### src/rtl/resolve_quadratic.sv
// Multi-cycle evaluator of y = a*x^2 + b*x + c on signed operands.
// It shares one multiplier and one adder, stepping one operation per clock.
module resolve_quadratic #(
    parameter int XW = 8,
    parameter int DW = 16
) (
    input  logic                 clk,
    input  logic                 rst,
    input  logic                 inicio,
    input  logic signed [XW-1:0] x,
    input  logic signed [DW-1:0] a,
    input  logic signed [DW-1:0] b,
    input  logic signed [DW-1:0] c,
    output logic signed [DW-1:0] y,
    output logic                 ready,
    output logic                 valid
);

    localparam logic [2:0] S_IDLE = 3'd0;
    localparam logic [2:0] S_SQ   = 3'd1;
    localparam logic [2:0] S_AX2  = 3'd2;
    localparam logic [2:0] S_BX   = 3'd3;
    localparam logic [2:0] S_SUM1 = 3'd4;
    localparam logic [2:0] S_SUM2 = 3'd5;

    logic [2:0]           state_r;
    logic signed [DW-1:0] x_r, a_r, b_r, c_r;
    logic signed [DW-1:0] t1_r, t2_r, acc_r, y_r;
    logic                 ready_r, valid_r;

    logic signed [DW-1:0] x_ext_s;
    logic signed [DW-1:0] mul_a_s, mul_b_s, mul_p_s;
    logic signed [DW-1:0] add_b_s, add_s;

    assign x_ext_s = {{(DW-XW){x[XW-1]}}, x};

    // Operand steering for the shared multiplier and adder; results wrap at DW bits
    always_comb begin
        mul_a_s = x_r;
        mul_b_s = x_r;
        add_b_s = t2_r;
        case (state_r)
            S_AX2: begin
                mul_a_s = a_r;
                mul_b_s = t1_r;
            end
            S_BX: begin
                mul_a_s = b_r;
                mul_b_s = x_r;
            end
            S_SUM2: begin
                add_b_s = c_r;
            end
            default: begin
                mul_a_s = x_r;
                mul_b_s = x_r;
                add_b_s = t2_r;
            end
        endcase
        mul_p_s = mul_a_s * mul_b_s;
        add_s   = acc_r + add_b_s;
    end

    // Sequencer: operand capture, intermediate results and registered outputs
    always_ff @(posedge clk or negedge rst) begin
        if (!rst) begin
            state_r <= S_IDLE;
            x_r     <= '0;
            a_r     <= '0;
            b_r     <= '0;
            c_r     <= '0;
            t1_r    <= '0;
            t2_r    <= '0;
            acc_r   <= '0;
            y_r     <= '0;
            valid_r <= 1'b0;
            ready_r <= 1'b1;
        end else begin
            case (state_r)
                S_IDLE: begin
                    if (inicio) begin
                        x_r     <= x_ext_s;
                        a_r     <= a;
                        b_r     <= b;
                        c_r     <= c;
                        valid_r <= 1'b0;
                        ready_r <= 1'b0;
                        state_r <= S_SQ;
                    end
                end
                S_SQ: begin
                    t1_r    <= mul_p_s;
                    state_r <= S_AX2;
                end
                S_AX2: begin
                    acc_r   <= mul_p_s;
                    state_r <= S_BX;
                end
                S_BX: begin
                    t2_r    <= mul_p_s;
                    state_r <= S_SUM1;
                end
                S_SUM1: begin
                    acc_r   <= add_s;
                    state_r <= S_SUM2;
                end
                S_SUM2: begin
                    y_r     <= add_s;
                    valid_r <= 1'b1;
                    ready_r <= 1'b1;
                    state_r <= S_IDLE;
                end
                default: begin
                    ready_r <= 1'b1;
                    state_r <= S_IDLE;
                end
            endcase
        end
    end

    assign y     = y_r;
    assign ready = ready_r;
    assign valid = valid_r;

endmodule

### config.mk
export PLATFORM = asap7
export DESIGN_NAME = resolve_quadratic
export DESIGN_NICKNAME = d
export VERILOG_FILES = /design/src/rtl/resolve_quadratic.sv
export SDC_FILE = /design/constraint.sdc
export NUM_CORES = 1
export LEC_CHECK = 0
export BUFFER_PORTS_ARGS = -buffer_cell BUFx3_ASAP7_75t_R
export CAP_MARGIN = 20
export CORE_MARGIN = 1
export CORE_UTILIZATION = 43
export CORNER = TC
export CTS_CLUSTER_SIZE = 28
export DETAILED_ROUTE_END_ITERATION = 8
export GPL_TIMING_DRIVEN = 1
export SYNTH_ARGS = -nofsm -noshare
export SYNTH_HDL_FRONTEND = slang
export SYNTH_SLANG_ARGS = --single-unit
### constraint.sdc
# times in ps, capacitances in fF
create_clock -name clk -period 960 [get_ports clk]
set_clock_uncertainty 10 [all_clocks]
set_input_delay 192 -clock clk [delete_from_list [all_inputs] [get_ports clk]]
set_output_delay 192 -clock clk [all_outputs]
set_load 5 [all_outputs]
==> qor.csv, run 1 <==
stage,metric,value,unit
yosys,Yosys Warn Count,1,
place,port bufs,76,
clocking,clock tree root buffer cell,BUFx4,
min_path,hold endpoint,valid,
clocking,CTS buffer count,17,
route,Final ANT Viol Nets,0,
timing,Final setup viols,0,
timing,Max Slew Vio Count,0,
floorplanning,core area,351,um2
setup_path,WS Path Type,reg -> reg,
finish,Nets,1487,
setup_path,type of origin of the critical path,flip-flop,
global_route,first-pass GRT wire length,5170,um
finish,layout cell share with drive strength beyond 1,0.329,
min_path,Hold Crit Depth,1,
global_route,GRT Overall Usage,0.0942,
route,final WL,3270,um
timing,Tmin final,921,ps
timing,relative slew slack,0.207,
place,post-detail-place hpwl,2580,um
setup_path,CP Capture Type,flip-flop,
finish,Diodes inserted,0,
setup_path,worst r2r path cells,22,
setup_path,Critical R2R Capture,acc_r[15],
finish,area delta synth->final,13.1,%
floorplanning,Die Y-Extent,20.9,um
setup_path,worst reg2reg path startpoint,state_r[1],
yosys,Synth Flop Type,DFFASRHQNx1,
setup_path,"Cell Chain, Critical Path",OR3x2 -> BUFx3 -> AOI21x1 -> NAND2x1 -> FAx1 -> FAx1 -> INVx1 -> FAx1 -> INVx1 -> FAx1 -> FAx1 -> FAx1 -> XNOR2x2 -> XNOR2x2 -> XNOR2x2 -> XNOR2x1 -> XNOR2x1 -> XNOR2x2 -> XNOR2x1 -> XNOR2x1 -> XNOR2x1 -> AOI22x1,
setup_path,Worst EP required,1014,ps
route,Initial DRC Count,220,
finish,Sequential cell area,47.4,um2
setup_path,Critical Path Most Common Cell,FAx1,
run_status,status,finished clean,
clocking,worst-skew pair later-pin latency,87,ps
global_route,vias in the first global route,9485,
setup_path,Critical path origin,state_r[1],
setup_path,slowest CP cell,FAx1,
yosys,Mean Syn Cell Area,0.134,um2
yosys,synthesized flop and latch total,125,
floorplanning,Starting Density,0.437,
setup_path,crit path DAT,974,ps
run,MaxCap Viol Count,0,
setup_path,crit-path max cell delay,75,ps
global_route,largest net degree at the start of global routing,67,
finish,Multi-input gate area,94.4,um2
route,DRC Markers,0,
setup_path,CP Max Fanout,11,
min_path,HP Start,valid,
route,vias per std cell,6.81,
route,wl on M2,1340,um
floorplanning,Die Width,20.9,um
timing,final period utilization,0.959,
finish,design area,174,um2
yosys,ys async rst share,1.00,
clocking,clk slew on worst S/H paths,14,ps
route,via count,10200,
yosys,Post-Syn Instances,1143,
floorplanning,die area,437,um2
floorplanning,IO Pins,77,
yosys,Yosys cell types,42,
route,WL M3,1630,um
clocking,clock sinks,125,
clocking,Max clock buf depth,2,
timing,final-report hold violation count,0,
route,routed len/inst,2.19,um
place,Placed Instance Area,167,um2
finish,most frequent cells in the layout,"142 x NOR2x1, 132 x INVx1, 125 x DFFASRHQNx1, 125 x TIEHIx1, 119 x BUFx3",
finish,# fillers,1889,
clocking,CTS H-tree depth,4,
timing,Peak Freq,1090,MHz
clocking,CTS tree,built,
route,M4 wire len,245,um
clocking,hold buffers post-CTS,0,
yosys,synthesized cell area,154,um2
floorplanning,row count,69,
finish,"most common cell after layout, fill and taps aside",NOR2x1,
yosys,sequential share of the synthesized area,0.309,
setup_path,Reg2Reg Setup Slack,39,ps
min_path,hold crit path type,reg -> reg,
place,gp weighted congestion,0.576,
timing,RSZ-0062 raised after global routing,false,
route,DR pass1 iterations,4,
global_route,grt total ovfl,0,
timing,Worst Max-Slew Pin Slew,254,ps
## layout make-up
type	instances	area share
sequential	125	0.273
multi-input combinational	814	0.544
clock inverter	4	0.00168
timing repair buffer	125	0.0648
tap	138	0.0232
inverter	135	0.0345
clock buffer	28	0.0275
tie	125	0.0315
## flip-flops by register name, indices dropped and copies added, names as in the netlist
signal	cells
a_r	16
acc_r	16
b_r	16
c_r	16
t1_r	16
t2_r	16
y	16
x_r	8
state_r	3
ready	1
valid	1
## routing by layer
metal | global-route usage | up-vias | share of wire
M5 | 0.0178 | 0 | 0.015
M6 | 0 | 0 | 0
M3 | 0.187 | 497 | 0.50
M2 | 0.234 | 5944 | 0.41
M7 | 0 | - | 0
M1 | - | 3679 | -
M4 | 0.0212 | 51 | 0.075
## per-stage QoR
step	hold slack (ps)	instances	utilization	TNS [ps]	worst slack, ps
2_1_floorplan	45.2	1267	-	0	7.01
3_5_place_dp	47.1	1451	0.477	-13.8	-6.58
4_1_cts	47.7	1483	0.491	0	2.41
6_report	48.1	1494	0.495	0	39.3
5_1_grt	49.6	1494	0.495	0	0.173
3_3_place_gp	47.5	1451	0.477	-1.09	-1.09
## cell families after synthesis
family	synth area share
other cells	0.000285
fa+ha+maj	0.132
buf+inv	0.0769
xor+xnor	0.116
compound gates	0.159
flops	0.309
simple gates	0.207
## worst max-delay path, delay by kind of cell, from the launching register on
family / cells / cell delay [ps]
compound gates: 2 / 56
xor+xnor: 9 / 264
fa+ha+maj: 6 / 327
buf+inv: 3 / 75
flops: 1 / 75
simple gates: 2 / 84
## what timing repair did
action	4_1_cts	5_1_grt
setup buffers	0	11
endpoints found under the setup margin	1	6
gates resized for setup	0	9
pin swaps	1	13
## cells in the mapped netlist (3+ instances only)
cell	n	area share
NOR2x1	142	0.081
INVx1	132	0.038
DFFASRHQNx1	125	0.31
AO21x1	121	0.069
FAx1	85	0.11
AND2x2	76	0.043
XNOR2x2	61	0.064
NAND2x1	54	0.031
BUFx2	47	0.022
OA21x2	37	0.025
OR2x2	37	0.021
AOI21x1	32	0.024
XOR2x2	32	0.033
MAJx2	22	0.019
AND3x1	18	0.010
OR3x1	18	0.010
OAI21x1	16	0.012
XNOR2x1	15	0.017
BUFx3	10	0.0057
AO32x1	8	0.0061
BUFx6f	8	0.0076
AND4x1	7	0.0047
AO221x1	6	0.0057
OAI22x1	5	0.0047
NOR2x2	4	0.0038
AO22x1	3	0.0026
BUFx4f	3	0.0023
OA211x2	3	0.0023
## worst max path at each step
stage	cells after the start	slack (ps)	endpoint
final	22	39	acc_r[15]
after global routing	25	0.2	acc_r[15]
after CTS	22	2	acc_r[15]
after detailed placement	22	-7	acc_r[15]
after global placement	22	-1	acc_r[15]
after floorplan	24	7	acc_r[15]
Power of run 1 is not shown: default switching activity piles up to over one toggle a cycle in this logic, so the estimate is an artifact.
==> inputs of run 2 (changes only) <==
- ABC_AREA: not set -> 1
- CORE_ASPECT_RATIO: not set -> 0.5
==> run 2 against run 1 <==
Against the previous run: synthesized cell count up 13%; cell area up 11%; die area up 7.6%; via count up 16%; non-clock buffer count up 32; worst setup slack worse by 28 ps; flip-flop and latch count unchanged.
==> qor.csv, run 2 <==
stage,metric,value,unit,change
run_status,status,finished clean,,unchanged
route,DR pass1 iterations,4,,unchanged
finish,Nets,1696,,"was 1,487"
timing,hold slack,54.6,ps,was 48.1 ps
setup_path,"delay-heaviest family, CP",adder cells,,unchanged
timing,RSZ-0062 raised after global routing,true,,was false
timing,relative slew slack,0.261,,was 0.207
yosys,Yosys Warn Count,1,,unchanged
yosys,ys async rst share,1.00,,unchanged
floorplanning,Die Width,29.7,um,was 20.9 um
yosys,Mean Syn Cell Area,0.127,um2,was 0.134 um2
setup_path,CP Max Fanout,8,,was 11
timing,Tmin final,948,ps,was 921 ps
setup_path,crit-path max cell delay,74,ps,was 75 ps
finish,most frequent cells in the layout,"212 x INVx1, 189 x NOR2x1, 145 x BUFx3",,"was 142 x NOR2x1, 132 x INVx1, 125 x DFFASRHQNx1, 125 x TIEHIx1, 119 x BUFx3"
route,Initial DRC Count,274,,was 220
timing,final period utilization,0.988,,was 0.959
yosys,Synth Flop Type,DFFASRHQNx1,,unchanged
setup_path,worst reg2reg path startpoint,state_r[1],,unchanged
yosys,dominant cell type by area after synthesis,DFFASRHQNx1,,unchanged
clocking,CTS H-tree depth,4,,unchanged
clocking,CTS tree,built,,unchanged
min_path,hold endpoint,t1_r[1],,was valid
floorplanning,die area,470,um2,was 437 um2
yosys,Synth top cells by count,"219 x INVx1, 190 x NOR2x1, 141 x NAND2x1",,"was 142 x NOR2x1, 132 x INVx1, 125 x DFFASRHQNx1"
setup_path,Worst EP required,999,ps,was 1014 ps
route,WL M3,1880,um,was 1630 um
place,port bufs,76,,unchanged
route,wl on M2,1520,um,was 1340 um
route,M4 wire len,403,um,was 245 um
timing,Final setup viols,0,,unchanged
route,final WL,3910,um,was 3270 um
route,via count,11700,,"was 10,200"
min_path,hold crit path type,reg -> reg,,unchanged
route,Final ANT Viol Nets,0,,unchanged
route,vias per std cell,6.95,,was 6.81
global_route,grt peak-use layer,M2,,unchanged
route,routed len/inst,2.31,um,was 2.19 um
run,MaxCap Viol Count,0,,unchanged
finish,"most common cell after layout, fill and taps aside",INVx1,,was NOR2x1
setup_path,WS Path Type,reg -> reg,,unchanged
setup_path,crit path buf inv count,9,,was 3
clocking,clock tree root buffer cell,BUFx8,,was BUFx4
min_path,HP Start,t1_r[1],,was valid
timing,final-report hold violation count,0,,unchanged
global_route,first-pass GRT wire length,6030,um,was 5170 um
floorplanning,Die Y-Extent,15.8,um,was 20.9 um
global_route,grt total ovfl,0,,unchanged
place,placed cells,1627,,"was 1,451"
clocking,CTS buffer count,17,,unchanged
floorplanning,core area,373,um2,was 351 um2
global_route,M3 Use GR,0.206,,was 0.187
setup_path,Reg2Reg Setup Slack,12,ps,was 39 ps
setup_path,crit path DAT,988,ps,was 974 ps
finish,design area,192,um2,was 174 um2
floorplanning,row count,50,,was 69
clocking,clock sinks,125,,unchanged
place,gp weighted congestion,0.600,,was 0.576
finish,area delta synth->final,16.6,%,was 13.1%
setup_path,Critical Path Most Common Cell,FAx1,,unchanged
global_route,GR Util M2,0.250,,was 0.234
yosys,top post-synthesis cells by area,"DFFASRHQNx1 29%, FAx1 11%, NOR2x1 10%",,"was DFFASRHQNx1 31%, FAx1 11%, NOR2x1 8.1%"
yosys,"count leader, synth",INVx1,,was NOR2x1
setup_path,worst r2r path cells,30,,was 22
global_route,largest net degree at the start of global routing,126,,was 67
yosys,sequential share of the synthesized area,0.288,,was 0.309
yosys,Yosys cell types,39,,was 42
route,DRC Markers,0,,unchanged
setup_path,Critical R2R Capture,acc_r[15],,unchanged
place,Placed Instance Area,181,um2,was 167 um2
timing,Worst Max-Slew Pin Slew,237,ps,was 254 ps
floorplanning,IO Pins,77,,unchanged
finish,fin util,0.515,,was 0.495
clocking,clk slew on worst S/H paths,12,ps,was 14 ps
finish,Diodes inserted,0,,unchanged
floorplanning,Starting Density,0.442,,was 0.437
timing,Peak Freq,1050,MHz,was 1090 MHz
finish,layout cell share with drive strength beyond 1,0.281,,was 0.329
global_route,M4 GRT Util,0.0254,,was 0.0212
yosys,synthesized cell area,165,um2,was 154 um2
global_route,GRT Overall Usage,0.103,,was 0.0942
setup_path,CP Capture Type,flip-flop,,unchanged
yosys,area share of the largest cell type after synthesis,0.288,,was 0.309
timing,Max Slew Vio Count,0,,unchanged
setup_path,type of origin of the critical path,flip-flop,,unchanged
min_path,Hold Crit Depth,1,,unchanged
global_route,vias in the first global route,11000,,"was 9,485"
place,post-detail-place hpwl,3150,um,was 2580 um
yosys,synthesized flop and latch total,125,,unchanged
finish,"Cell Count, Final, Fillers Out",1691,,"was 1,494"
setup_path,slowest CP cell,DFFASRHQNx1,,was FAx1
yosys,Post-Syn Instances,1297,,"was 1,143"
finish,# fillers,1981,,"was 1,889"
clocking,Max clock buf depth,2,,unchanged
clocking,worst-skew pair later-pin latency,78,ps,was 87 ps
-- run 2: routing by layer --
metal  vias to the layer above  part of all wire
M1                        4207                 -
M2                        6751              0.39
M3                         706              0.48
M4                          85              0.10
M5                           0             0.028
M6                           0                 0
M7                           -                 0
-- run 2: worst max path at each step --
stage	endpoint	start	slack, ps	cells after the start
after floorplan	acc_r[15]	state_r[2]	4	29
after global placement	t1_r[15]	state_r[2]	-15	28
after detailed placement	t1_r[15]	state_r[0]	-21	30
after CTS	acc_r[15]	state_r[0]	0.6	31
after global routing	acc_r[15]	state_r[2]	-28	32
final	acc_r[15]	state_r[1]	12	30
-- run 2: layout make-up --
class / instances / area, um2 / area share
sequential: 125 / 47.4 / 0.247
multi-input combinational: 901 / 104 / 0.539
clock inverter: 10 / 1.36 / 0.00706
clock buffer: 22 / 6.04 / 0.0314
timing repair buffer: 157 / 14.4 / 0.0750
tie: 125 / 5.47 / 0.0285
tap: 126 / 3.67 / 0.0191
inverter: 225 / 10.1 / 0.0528
-- run 2: cell families (layout without fill, tap and decap cells) --
family          after synthesis  in the layout  synth area share
simple gates                460            461             0.260
xor+xnor                     92             92            0.0896
other cells                   1            125          0.000266
compound gates              257            257             0.166
buf+inv                     271            414            0.0857
fa+ha+maj                    91             91             0.110
flops                       125            125             0.288
-- run 2: timing repair --
action / in CTS / in global routing
gates resized for setup: 4 / 11
gates cloned: 1 / 0
pin swaps: 13 / 39
setup buffers: 14 / 17
endpoints found under the setup margin: 3 / 5
hold endpoints to repair: 0 / 0
hold buffers: 0 / 0
-- run 2: per-stage QoR --
step / TNS, ps / worst slack (ps)
after floorplan: 0 / 4.32
after global placement: -40.2 / -14.9
after detailed placement: -58.9 / -21.3
after CTS: 0 / 0.621
after global routing: -70.5 / -27.6
final: 0 / 11.6
Power of run 2 is left out for the same reason.
